File: src/rtl/alt_mge_pll_rst_pkg.sv
// Shared types for the ATX PLL reset sequencer: FSM state encoding and status widths.
package alt_mge_pll_rst_pkg;

    typedef enum logic [2:0] {
        S_PWRDN     = 3'd0,
        S_CAL_WAIT  = 3'd1,
        S_LOCK_WAIT = 3'd2,
        S_MCGB_RST  = 3'd3,
        S_READY     = 3'd4
    } seq_state_t;

    localparam int LOCK_LOSS_CNT_W = 8;

endpackage

File: src/rtl/alt_mge_sync_bit.sv
// Multi-flop synchronizer for a single asynchronous status bit; resets to 0.
module alt_mge_sync_bit #(
    parameter int SYNC_STAGES = 3
) (
    input  logic clk,
    input  logic rst_n,
    input  logic d,
    output logic q
);

    logic [SYNC_STAGES-1:0] sync_ff;

    always_ff @(posedge clk or negedge rst_n) begin
        if (!rst_n) sync_ff <= '0;
        else        sync_ff <= {sync_ff[SYNC_STAGES-2:0], d};
    end

    assign q = sync_ff[SYNC_STAGES-1];

endmodule

File: src/rtl/alt_mge_atx_pll_rst_seq.sv
// ATX PLL power-up/reset sequencer: powerdown, calibration wait, lock qualification, MCGB reset, retry.
// Defining ALT_MGE_PLL_RST_SEQ_LOCK_LOSS_CNT_EN adds the saturating lock_loss_cnt output.
//
// state       | meaning
// S_PWRDN     | pll_powerdown held for PWRDN_CYCLES; timeout counter cleared
// S_CAL_WAIT  | PLL powered, waiting for calibration to finish
// S_LOCK_WAIT | waiting for LOCK_STABLE_CYCLES consecutive lock samples
// S_MCGB_RST  | lock qualified, master CGB held in reset for MCGB_RST_CYCLES
// S_READY     | PLL usable downstream; loss of lock drops back to S_LOCK_WAIT
module alt_mge_atx_pll_rst_seq
    import alt_mge_pll_rst_pkg::*;
#(
    parameter int PWRDN_CYCLES        = 100,
    parameter int LOCK_STABLE_CYCLES  = 64,
    parameter int LOCK_TIMEOUT_CYCLES = 1000000,
    parameter int MCGB_RST_CYCLES     = 16,
    parameter int SYNC_STAGES         = 3
) (
    input  logic       clk,
    input  logic       rst_n,
    input  logic       req_reset,
    input  logic       pll_locked,
    input  logic       pll_cal_busy,
    output logic       pll_powerdown,
    output logic       mcgb_rst,
    output logic       pll_ready,
    output logic       timeout_err,
`ifdef ALT_MGE_PLL_RST_SEQ_LOCK_LOSS_CNT_EN
    output logic [2:0] seq_state,
    output logic [LOCK_LOSS_CNT_W-1:0] lock_loss_cnt
`else
    output logic [2:0] seq_state
`endif
);

    localparam int PWR_W  = $clog2(PWRDN_CYCLES + 1);
    localparam int STAB_W = $clog2(LOCK_STABLE_CYCLES + 1);
    localparam int TO_W   = $clog2(LOCK_TIMEOUT_CYCLES + 1);
    localparam int MCGB_W = $clog2(MCGB_RST_CYCLES + 1);

    localparam logic [PWR_W-1:0]  PWR_LAST  = PWR_W'(PWRDN_CYCLES - 1);
    localparam logic [PWR_W-1:0]  PWR_MAX   = PWR_W'(PWRDN_CYCLES);
    localparam logic [STAB_W-1:0] STAB_LAST = STAB_W'(LOCK_STABLE_CYCLES - 1);
    localparam logic [STAB_W-1:0] STAB_MAX  = STAB_W'(LOCK_STABLE_CYCLES);
    localparam logic [TO_W-1:0]   TO_LAST   = TO_W'(LOCK_TIMEOUT_CYCLES - 1);
    localparam logic [TO_W-1:0]   TO_MAX    = TO_W'(LOCK_TIMEOUT_CYCLES);
    localparam logic [MCGB_W-1:0] MCGB_LAST = MCGB_W'(MCGB_RST_CYCLES - 1);
    localparam logic [MCGB_W-1:0] MCGB_MAX  = MCGB_W'(MCGB_RST_CYCLES);

    seq_state_t        state;
    seq_state_t        nxt;
    logic              lock_s;
    logic              cal_s;
    logic              to_hit;
    logic              lock_lost;
    logic [PWR_W-1:0]  pwr_cnt;
    logic [STAB_W-1:0] stab_cnt;
    logic [TO_W-1:0]   to_cnt;
    logic [MCGB_W-1:0] mcgb_cnt;

    alt_mge_sync_bit #(.SYNC_STAGES(SYNC_STAGES)) u_sync_lock (
        .clk   (clk),
        .rst_n (rst_n),
        .d     (pll_locked),
        .q     (lock_s)
    );

    alt_mge_sync_bit #(.SYNC_STAGES(SYNC_STAGES)) u_sync_cal (
        .clk   (clk),
        .rst_n (rst_n),
        .d     (pll_cal_busy),
        .q     (cal_s)
    );

    // Priority: req_reset over timeout over lock qualification.
    always_comb begin
        nxt    = state;
        to_hit = ((state == S_CAL_WAIT) || (state == S_LOCK_WAIT)) && (to_cnt == TO_LAST);
        case (state)
            S_PWRDN:     if (pwr_cnt == PWR_LAST) nxt = S_CAL_WAIT;
            S_CAL_WAIT:  if (to_hit) nxt = S_PWRDN;
                         else if (!cal_s) nxt = S_LOCK_WAIT;
            S_LOCK_WAIT: if (to_hit) nxt = S_PWRDN;
                         else if (lock_s && (stab_cnt == STAB_LAST)) nxt = S_MCGB_RST;
            S_MCGB_RST:  if (!lock_s) nxt = S_LOCK_WAIT;
                         else if (mcgb_cnt == MCGB_LAST) nxt = S_READY;
            S_READY:     if (!lock_s) nxt = S_LOCK_WAIT;
            default:     nxt = S_PWRDN;
        endcase
        if (req_reset) nxt = S_PWRDN;
    end

    assign lock_lost = (state == S_READY) && (nxt == S_LOCK_WAIT);

    always_ff @(posedge clk or negedge rst_n) begin
        if (!rst_n) begin
            state         <= S_PWRDN;
            pll_powerdown <= 1'b1;
            mcgb_rst      <= 1'b1;
            pll_ready     <= 1'b0;
            timeout_err   <= 1'b0;
            pwr_cnt       <= '0;
            stab_cnt      <= '0;
            to_cnt        <= '0;
            mcgb_cnt      <= '0;
        end else begin
            state         <= nxt;
            pll_powerdown <= (nxt == S_PWRDN);
            mcgb_rst      <= (nxt != S_READY);
            pll_ready     <= (nxt == S_READY);

            if (req_reset)   timeout_err <= 1'b0;
            else if (to_hit) timeout_err <= 1'b1;

            if ((state == S_PWRDN) && (nxt == S_PWRDN) && !req_reset) begin
                if (pwr_cnt != PWR_MAX) pwr_cnt <= pwr_cnt + 1'b1;
            end else begin
                pwr_cnt <= '0;
            end

            if ((state == S_LOCK_WAIT) && (nxt == S_LOCK_WAIT) && lock_s) begin
                if (stab_cnt != STAB_MAX) stab_cnt <= stab_cnt + 1'b1;
            end else begin
                stab_cnt <= '0;
            end

            // Held through S_MCGB_RST so a lock drop there keeps the original deadline.
            if ((nxt == S_PWRDN) || lock_lost) begin
                to_cnt <= '0;
            end else if (((state == S_CAL_WAIT) || (state == S_LOCK_WAIT)) && (to_cnt != TO_MAX)) begin
                to_cnt <= to_cnt + 1'b1;
            end

            if ((state == S_MCGB_RST) && (nxt == S_MCGB_RST)) begin
                if (mcgb_cnt != MCGB_MAX) mcgb_cnt <= mcgb_cnt + 1'b1;
            end else begin
                mcgb_cnt <= '0;
            end
        end
    end

    assign seq_state = state;

`ifdef ALT_MGE_PLL_RST_SEQ_LOCK_LOSS_CNT_EN
    always_ff @(posedge clk or negedge rst_n) begin
        if (!rst_n)                             lock_loss_cnt <= '0;
        else if (req_reset)                     lock_loss_cnt <= '0;
        else if (lock_lost && (lock_loss_cnt != '1)) lock_loss_cnt <= lock_loss_cnt + 1'b1;
    end
`endif

endmodule

File: config.mk
export PLATFORM = ihp-sg13g2
export DESIGN_NAME = alt_mge_atx_pll_rst_seq
export DESIGN_NICKNAME = d
export VERILOG_FILES = /design/src/rtl/alt_mge_pll_rst_pkg.sv /design/src/rtl/alt_mge_sync_bit.sv /design/src/rtl/alt_mge_atx_pll_rst_seq.sv
export SDC_FILE = /design/constraint.sdc
export NUM_CORES = 1
export LEC_CHECK = 0
export ABC_AREA = 1
export ABC_CLOCK_PERIOD_IN_PS = 3700
export BUFFER_PORTS_ARGS = -buffer_cell sg13g2_buf_1
export CAP_MARGIN = 20
export CORE_MARGIN = 22
export CORE_UTILIZATION = 60
export CTS_CLUSTER_DIAMETER = 40
export DETAILED_ROUTE_END_ITERATION = 16
export PLACE_DENSITY = 0.93
export SLEW_MARGIN = 30
export SYNTH_ARGS = -nofsm -noshare
export SYNTH_HDL_FRONTEND = slang
export SYNTH_HIERARCHICAL = 1
export SYNTH_SLANG_ARGS = --single-unit
File: constraint.sdc
create_clock -name clk -period 3.7 [get_ports clk]
set_input_delay 0.37 -clock clk [delete_from_list [all_inputs] [get_ports clk]]
set_output_delay 0.37 -clock clk [all_outputs]
set_load 0.01 [all_outputs]
==> impl_metrics.tcl, run 1 <==
set metrics [dict create \
    fin_tns_setup_ns 0 \
    clock_tree.buffer_depth 2 \
    power_density_nw_per_um2 206 \
    syn_area_um2 4420 \
    yosysMostFrequentCell "dfrbpq_1" \
    fmax_ghz 0.601 \
    cts_tree "done" \
    dp_hpwl_um 5080 \
    synthTopCellsByCount "51 x dfrbpq_1, 48 x nor2_1, 41 x inv_1, 36 x nand2_1, 32 x nor3_1" \
    cts_sinks 51 \
    fin_crit_ns 1.66 \
    netlist_top_cells_area "dfrbpq_1 57%, nor2_1 7.9%, nor3_1 6.6%" \
    fin_skew_ns 0.00540 \
    wl_per_cell_um 20.7 \
    layout.nets 318 \
    port_buffers 11 \
    crit_start "seq_state[0]" \
    synth_top_area_share_pct 56.5 \
    crit_family "simple AND/OR/NAND/NOR gates" \
    crit_cells 15 \
    ant_nets 0 \
    cts_buffers 9 \
    slowest_stage "dfrbpq_1" \
    cts_max_level 3 \
    grt_pass1_vias 1933 \
    grt_use_metal2_pct 14.9 \
    drv_fanout 0 \
    grtUsagemetal3_pct 8.66 \
    critical_path_class "reg -> reg" \
    endpoint "to_cnt[19]" \
    layout-drive-gt1-share_pct 9.49 \
    syn_to_final_growth_pct 6.36 \
    grt_util_metal4_pct 0 \
    num_antenna_cells 0 \
    r2r-end "to_cnt[19]" \
    fin_crit_sh_pct 45.0 \
    drc 0 \
    track_usage_pct 5.70 \
    die-area_um2 16900 \
    total_power_uw 968 \
    insertion_delay_ns 0.23 \
    yosysSeqAreaShare_pct 56.5 \
    initial_core_util_pct 62.2 \
    ys.flop_type "dfrbpq_1" \
    overflow 0 \
    fp.dieH_um 130 \
    outcome "complete, no violations" \
    holdBufCountCts 0 \
    syn_inst 284 \
    slew_headroom_pct 83.8 \
    antenna_found_initial 0 \
    root_buffer "buf_4" \
    drt-total-wl_um 6550 \
    grt_max_degree 9 \
    worst_pin_slew_ns 0.405 \
    endpoint_kind "register" \
    rows 22 \
    cts_resized 0 \
    cp_data_arrival_time_ns 1.77 \
    rr_worst_depth 15 \
    gp_congestion 0.500 \
    yosys_warnings 5 \
    syn_nets 289 \
    cts.repair_timing.setup_buffer_count 0 \
    regToRegSetupSlack_ns 2.04 \
    chipWidth_um 130 \
    synth_largest_area_cell "dfrbpq_1" \
    hold_viol 0 \
    maxCapViolCount 0 \
    grt-busiest-layer "Metal2" \
    rr_startpoint "seq_state[0]" \
    clkTransAtPathRegs_ns 0.05 \
    first_iter_violations 147 \
    cp_data_required_time_ns 3.81 \
    n_tap_cell 0 \
    setup_violations 0 \
    post_synth.cell_area_avg_um2 15.6 \
    ios 12 \
    detail_route.vias_per_cell 6.21 \
    grt_pass1_wl_um 11300 \
    power_leakage_uw 0.172 \
    timing.critical_path.from_type "register" \
    synth-compound-area-share_pct 3.61 \
    ir_worst_vdd_mv 4.80 \
    design.core.area_um2 7110 \
    cpPeakStageDelay_ns 0.26 \
    crit_fanout 8 \
    dr.pass1.iters 4 \
    synth_comb_area_leader "simple AND/OR/NAND/NOR gates" \
    synthMuxAreaShare_pct 0 \
    path_cells "nor2_1 -> inv_1 -> nand3_1 -> nor2_1 -> nand2_1 -> nand2_1 -> nand2_2 -> nor2_2 -> nand2_2 -> nand3_1 -> buf_1 -> nand3_1 -> nor2b_1 -> nor2b_1 -> nor2_1" \
    hold_class "reg -> reg" \
    rsz0062_at_grt "no" \
    synth_xor_area_share_pct 0.985 \
    vias 1963 \
    synth.lib_cells_used.distinct 26 \
    report.final.slew_viol_count 0 \
    worst-path-buf-inv 2 \
    synthSimpleGateAreaFrac_pct 33.0 \
    synth_seq_cells 51 \
]
## power by group
part / switching, uW / internal [uW]
Combinational: 9.96 / 3.12
Clock: 114 / 93.6
Sequential: 1.69 / 746
## how the worst min path moves through the flow
stage / from / endpoint / cells past startpoint
after floorplan: u_sync_cal/sync_ff[0] / u_sync_cal/sync_ff[1] / 0
after global placement: u_sync_cal/sync_ff[1] / u_sync_cal/sync_ff[2] / 0
after detailed placement: u_sync_lock/sync_ff[1] / u_sync_lock/sync_ff[2] / 0
after CTS: u_sync_lock/sync_ff[1] / u_sync_lock/sync_ff[2] / 0
after global routing: pll_locked / u_sync_lock/sync_ff[0] / 1
final: u_sync_lock/sync_ff[1] / u_sync_lock/sync_ff[2] / 0
## layout make-up
| class | instances | area [um2] |
|---|---|---|
| clock buffers | 9 | 131 |
| multi-input cells | 188 | 1660 |
| flip-flops and latches | 51 | 2500 |
| clock inverters | 5 | 27.2 |
| inverters | 42 | 230 |
| repair buffers | 21 | 152 |
| fillers | 325 | 2400 |
## kinds of logic (layout without fill, tap and decap cells)
group,after synthesis,count (layout)
AO/OA/AOI/OAI,17,17
buffers and inverters,45,77
XOR/XNOR,3,3
AND/OR/NAND/NOR,168,168
flip-flops,51,51
## placed cells by master (no fill, tap or decap), drive strengths merged
cell type	count
nor2	52
dfrbpq	51
inv	47
nand2	45
nor3	34
buf	30
a21oi	13
nand3	10
nand4	7
nor2b	7
and2	4
o21ai	4
nor4	4
nand2b	2
xnor2	2
nand3b	1
and4	1
xor2	1
and3	1
## worst register-to-register path, stage by stage, from the launching register on
cell and delay, ns:
dfrbpq_1 0.26, nor2_1 0.07, inv_1 0.06, nand3_1 0.10, nor2_1 0.11, nand2_1 0.10, nand2_1 0.06, nand2_2 0.08
nor2_2 0.09, nand2_2 0.08, nand3_1 0.06, buf_1 0.16, nand3_1 0.14, nor2b_1 0.08, nor2b_1 0.04, nor2_1 0.05
## state kept, by name (all words and copies together) (netlist names)
name and count:
mcgb_cnt 5, mcgb_rst 1, pll_powerdown 1, pll_ready 1, pwr_cnt 7, seq_state 2
stab_cnt 7, timeout_err 1, to_cnt 20, u_sync_cal/sync_ff 3, u_sync_lock/sync_ff 3
## through the flow
step                hold WS [ns]  cells  setup slack (ns)  util (%)  cell area (um2)
floorplan                  0.184    284              2.32         -             4420
global placement           0.184    302              2.15      63.9             4540
detailed placement         0.184    302              2.08      63.9             4540
CTS                        0.196    316              2.05      66.2             4700
global route               0.189    316              1.89      66.2             4700
finish                     0.194    316              2.04      66.2             4700
## metal layers
layer,routed length [um],vias up,part of all wire [%]
Metal5,0,-,0
Metal4,245,0,3.7
Metal3,2780,66,42
Metal2,3530,883,54
Metal1,-,1014,-
(Power assumes the default switching activity.)
==> run 2: changes to the inputs <==
--- a/config.mk
+++ b/config.mk
@@ -6,14 +6,14 @@
 export NUM_CORES = 1
 export LEC_CHECK = 0
 export ABC_AREA = 1
-export ABC_CLOCK_PERIOD_IN_PS = 3700
+export ABC_CLOCK_PERIOD_IN_PS = 1400
 export BUFFER_PORTS_ARGS = -buffer_cell sg13g2_buf_1
 export CAP_MARGIN = 20
 export CORE_MARGIN = 22
-export CORE_UTILIZATION = 60
+export CORE_UTILIZATION = 54
 export CTS_CLUSTER_DIAMETER = 40
 export DETAILED_ROUTE_END_ITERATION = 16
-export PLACE_DENSITY = 0.93
+export PLACE_DENSITY = 0.88
 export SLEW_MARGIN = 30
 export SYNTH_ARGS = -nofsm -noshare
 export SYNTH_HDL_FRONTEND = slang
==> constraint.sdc (replaced) <==
create_clock -name clk -period 1.4 [get_ports clk]
set_input_delay 0.14 -clock clk [delete_from_list [all_inputs] [get_ports clk]]
set_output_delay 0.14 -clock clk [all_outputs]
set_load 0.01 [all_outputs]
==> run 2 against run 1 <==
Against the previous run: the flow now finishes with violations (setup timing); critical endpoint unchanged; utilization is 0.37 points higher; largest power group unchanged; cell count is 14% higher; worst hold slack worse by 0.12 ns; clock power grew to 2.7 times the previous value; critical path depth is 1 lower; clock skew up 0.0039 ns.
==> impl_metrics.tcl, run 2 (synthesized netlist as in run 1, its figures left out) <==
set metrics [dict create \
    design.core.area_um2 7850 \
    ios 12 \
    cpPeakStageDelay_ns 0.21 \
    port_buffers 11 \
    final_cell_mix "56 x buf_1, 42 x inv_1, 40 x nor2_1" \
    r2r-end "to_cnt[19]" \
    clock_tree.buffer_depth 2 \
    critical_path_class "reg -> reg" \
    min_from "req_reset" \
    largestRegisters "to_cnt x20, pwr_cnt x7, stab_cnt x7" \
    fin_crit_sh_pct 105 \
    largest_reg_flops 20 \
    endpoint_kind "register" \
    slew_headroom_pct 91.0 \
    gp_congestion 0.472 \
    fin_crit_ns 1.48 \
    track_usage_pct 5.52 \
    drv_fanout 0 \
    num_antenna_cells 0 \
    root_buffer "buf_4" \
    crit_fanout 6 \
    fin_tns_setup_ns -0.631 \
    violations "setup timing" \
    hold_class "in -> reg" \
    fin_skew_ns 0.00930 \
    insertion_delay_ns 0.23 \
    fin_area_um2 5220 \
    vias 2122 \
    grt_max_degree 9 \
    dp_hpwl_um 5230 \
    worst_slack_ns -0.0752 \
    rsz0062_at_grt "yes" \
    detail_route.vias_per_cell 5.91 \
    cts_tree "done" \
    die-area_um2 18100 \
    cts_sinks 51 \
    crit_cells 14 \
    regToRegSetupSlack_ns -0.08 \
    hold_viol 0 \
    cp_data_arrival_time_ns 1.59 \
    drt-total-wl_um 7270 \
    syn_to_final_growth_pct 18.1 \
    regMostFlops "to_cnt" \
    layout.nets 361 \
    grt_pass1_wl_um 11300 \
    wl_per_cell_um 20.2 \
    ir_worst_vdd_mv 5.80 \
    finalCoreUtilization_pct 66.5 \
    dpl_cell_area_um2 4760 \
    power_leakage_uw 0.195 \
    drc 0 \
    dr.pass1.iters 4 \
    path_cells "inv_2 -> nand2_2 -> nor3_2 -> nand4_1 -> nand2_1 -> nand2_2 -> nand2_2 -> nand2_2 -> nand2_2 -> nand3_1 -> buf_2 -> nand4_1 -> nand2_1 -> nor2_1" \
    cp_data_required_time_ns 1.51 \
    worst-path-buf-inv 2 \
    nFillCells 349 \
    report.final.slew_viol_count 0 \
    setup_violations 15 \
    layout-drive-gt1-share_pct 21.4 \
    crit_start "pll_ready" \
    outcome "finished with violations" \
    maxCapViolCount 0 \
    hold_ws_ns 0.0752 \
    cp_common_cell "nand2_2" \
    slowest_stage "dfrbpq_2" \
    cts_max_level 3 \
    clkTransAtPathRegs_ns 0.05 \
    rr_worst_depth 14 \
    overflow 0 \
    fmax_ghz 0.678 \
    seq_area_um2 2520 \
    endpoint "to_cnt[19]" \
    pre_cts_slack_ns -0.0737 \
    chipWidth_um 134 \
    timing.critical_path.from_type "register" \
    multiInputGateArea_um2 1780 \
    grt_pass1_vias 2044 \
    fp.dieH_um 134 \
    rows 23 \
    power_density_nw_per_um2 494 \
    layout_commonest_cell "buf_1" \
    n_tap_cell 0 \
    antenna_found_initial 0 \
    crit_family "simple AND/OR/NAND/NOR gates" \
    initial_core_util_pct 56.3 \
    rr_startpoint "pll_ready" \
    cts_buffers 9 \
    ant_nets 0 \
    first_iter_violations 144 \
    worst_pin_slew_ns 0.226 \
]
==> run 2: final cells by class <==
cell class | count | area share, %
clock buffers | 9 | 2.50
clock inverters | 5 | 0.521
inverters | 42 | 4.55
multi-input cells | 188 | 34.0
flip-flops and latches | 51 | 48.3
repair buffers | 64 | 10.1
==> run 2: report_power, final <==
part	internal (uW)	total, uW	switching [uW]
sequential	1970	1980	5.06
combinational	16.7	46.8	30.0
clock	248	557	309
total	2240	2580	344
==> run 2: per-stage QoR <==
step / total power [uW] / instances
after CTS: 2580 / 346
after global placement: 2040 / 326
after detailed placement: 2040 / 326
after global routing: 2640 / 359
final: 2580 / 359
after floorplan: 2010 / 284
==> run 2: what timing repair did <==
| item | in CTS | in global routing |
|---|---|---|
| gates resized for setup | 11 | 31 |
| setup endpoints to repair | 18 | 30 |
| hold endpoints to repair | 2 | 0 |
| pin swaps | 5 | 13 |
| setup buffers | 4 | 14 |
| hold buffers | 2 | 0 |
==> run 2: worst register-to-register path: cells and delay by family (launching register included) <==
| family | cells | stage delay [ns] |
|---|---|---|
| AND/OR/NAND/NOR | 12 | 0.96 |
| buffers and inverters | 2 | 0.19 |
| flip-flops | 1 | 0.21 |
==> run 2: routing by layer <==
layer   part of all wire (%)  routed length, um  vias to the layer above  global-route usage [%]
Metal1                     -                  -                     1102                       -
Metal2                    54               3960                      949                    14.8
Metal3                    41               2940                       71                    8.04
Metal4                   5.0                362                        0                   0.186
Metal5                     0                  0                        -                       0
==> run 2: worst min-delay path by stage <==
| stage | to | depth (start not counted) | slack [ns] |
|---|---|---|---|
| floorplan | u_sync_cal/sync_ff[0] | 0 | 0.17 |
| global placement | u_sync_lock/sync_ff[1] | 0 | 0.18 |
| detailed placement | u_sync_lock/sync_ff[1] | 0 | 0.18 |
| CTS | timeout_err | 2 | 0.07 |
| global route | timeout_err | 2 | 0.09 |
| finish | timeout_err | 2 | 0.08 |
==> run 3: changes to the inputs <==
--- a/config.mk
+++ b/config.mk
@@ -14,6 +14,7 @@
 export CTS_CLUSTER_DIAMETER = 40
 export DETAILED_ROUTE_END_ITERATION = 16
 export PLACE_DENSITY = 0.88
+export RECOVER_POWER = 50
 export SLEW_MARGIN = 30
 export SYNTH_ARGS = -nofsm -noshare
 export SYNTH_HDL_FRONTEND = slang
==> run 3 against run 2 <==
Against the previous run: the flow still finishes with violations (setup timing); power fell by 0.11%; die area unchanged; sequential power is essentially flat; setup slack barely moved; via count about the same; worst hold slack is the same; sequential cell count unchanged; cell count is the same; critical path type unchanged; largest power group unchanged.
==> impl_metrics.tcl, run 3 (synthesized netlist as in run 1, its figures left out) <==
set metrics [dict create \
    n_tap_cell 0 \
    grt_pass1_vias 2044 \
    fin_tns_setup_ns -0.624 \
    largestRegisters "to_cnt x20, pwr_cnt x7, stab_cnt x7" \
    dp_hpwl_um 5230 \
    drv_fanout 0 \
    wl_per_cell_um 20.2 \
    hold_viol 0 \
    power_density_nw_per_um2 496 \
    report.final.slew_viol_count 0 \
    drc 0 \
    cp_data_arrival_time_ns 1.59 \
    num_antenna_cells 0 \
    timing.critical_path.from_type "register" \
    fin_skew_ns 0.00945 \
    outcome "finished with violations" \
    slew_headroom_pct 90.9 \
    initial_core_util_pct 56.3 \
    setup_violations 15 \
    violations "setup timing" \
    ios 12 \
    fin_area_um2 5200 \
    ir_worst_vdd_mv 5.80 \
    cp_data_required_time_ns 1.51 \
    fp.dieH_um 134 \
    hold_class "in -> reg" \
    fin_crit_sh_pct 105 \
    insertion_delay_ns 0.23 \
    grt_util_metal4_pct 0.186 \
    clock_tree.buffer_depth 2 \
    final_cell_mix "58 x buf_1, 42 x inv_1, 40 x nor2_1" \
    finalNonFillerCells 359 \
    endpoint_kind "register" \
    grtUsagemetal3_pct 8.04 \
    clkTransAtPathRegs_ns 0.05 \
    drt-total-wl_um 7270 \
    syn_to_final_growth_pct 17.7 \
    vias 2123 \
    regMostFlops "to_cnt" \
    largest_reg_flops 20 \
    fmax_ghz 0.678 \
    port_buffers 11 \
    crit_fanout 6 \
    finalCoreUtilization_pct 66.3 \
    dr.pass1.iters 4 \
    layout-drive-gt1-share_pct 20.9 \
    layout_commonest_cell "buf_1" \
    grt-busiest-layer "Metal2" \
    antenna_found_initial 0 \
    maxCapViolCount 0 \
    fin_crit_ns 1.48 \
    cts_buffers 9 \
    gp_congestion 0.472 \
    detail_route.vias_per_cell 5.91 \
    power_leakage_uw 0.196 \
    dpl_cell_area_um2 4760 \
    rsz0062_at_grt "yes" \
    track_usage_pct 5.52 \
    chipWidth_um 134 \
    cts_sinks 51 \
    grt_max_degree 9 \
    critical_path_class "reg -> reg" \
    cts_max_level 3 \
    layout.nets 361 \
    die-area_um2 18100 \
    rows 23 \
    first_iter_violations 151 \
    worst_slack_ns -0.0750 \
    grt_pass1_wl_um 11300 \
    ant_nets 0 \
    grt_use_metal2_pct 14.8 \
    place_inst 326 \
    overflow 0 \
    root_buffer "buf_4" \
    design.core.area_um2 7850 \
    worst_pin_slew_ns 0.228 \
    cts_tree "done" \
]
-- run 3: layout make-up --
type	instances	area (um2)
clock inverter	5	27.2
fill	351	2640
clock buffer	9	131
multi-input combinational	188	1780
inverter	42	238
timing repair buffer	64	510
sequential	51	2520
-- run 3: report_power, final --
group,total (uW),switching (uW),internal [uW]
Sequential,1980,5.08,1970
Combinational,43.8,29.7,14.1
Clock,557,309,248
-- run 3: path summary, 6_finish.rpt --
| path | slack, ns | depth (start not counted) | startpoint | endpoint |
|---|---|---|---|---|
| worst max-delay path | -0.08 | 14 | pll_ready | to_cnt[19] |
| worst min-delay path | 0.08 | 2 | req_reset | timeout_err |
| worst max register to register | -0.08 | 14 | pll_ready | to_cnt[19] |
| worst min register to register | 0.19 | 0 | u_sync_lock/sync_ff[0] | u_sync_lock/sync_ff[1] |
| max in group asynchronous | 0.66 | 3 | rst_n | to_cnt[14] |
| min in group asynchronous | 0.24 | 1 | rst_n | pwr_cnt[5] |
-- run 3: layer usage --
| layer | routed length, um | part of all wire [%] |
|---|---|---|
| Metal5 | 0 | 0 |
| Metal4 | 362 | 5.0 |
| Metal3 | 2950 | 41 |
| Metal2 | 3960 | 54 |
-- run 3: worst max-delay path, stage by stage, from the launching register on --
cell and delay, ns:
dfrbpq_2 0.21, inv_2 0.04, nand2_2 0.06, nor3_2 0.12
nand4_1 0.17, nand2_1 0.09, nand2_2 0.07, nand2_2 0.04
nand2_2 0.06, nand2_2 0.05, nand3_1 0.15, buf_2 0.15
nand4_1 0.05, nand2_1 0.05, nor2_1 0.05
-- run 3: through the flow --
stage	worst slack (ns)	hold WS, ns	total power (uW)
2_1_floorplan	0.0227	0.172	2010
3_3_place_gp	-0.0296	0.184	2040
3_5_place_dp	-0.0737	0.185	2040
4_1_cts	-0.00426	0.0734	2580
5_1_grt	-0.188	0.0861	2640
6_report	-0.0750	0.0752	2580
-- run 3: timing repair --
| action | 4_1_cts | 5_1_grt |
|---|---|---|
| endpoints found under the setup margin | 18 | 30 |
| pin swaps | 5 | 13 |
| hold buffers | 2 | 0 |
| gates resized for setup | 11 | 31 |
| setup buffers | 4 | 14 |
| hold endpoints to repair | 2 | 0 |
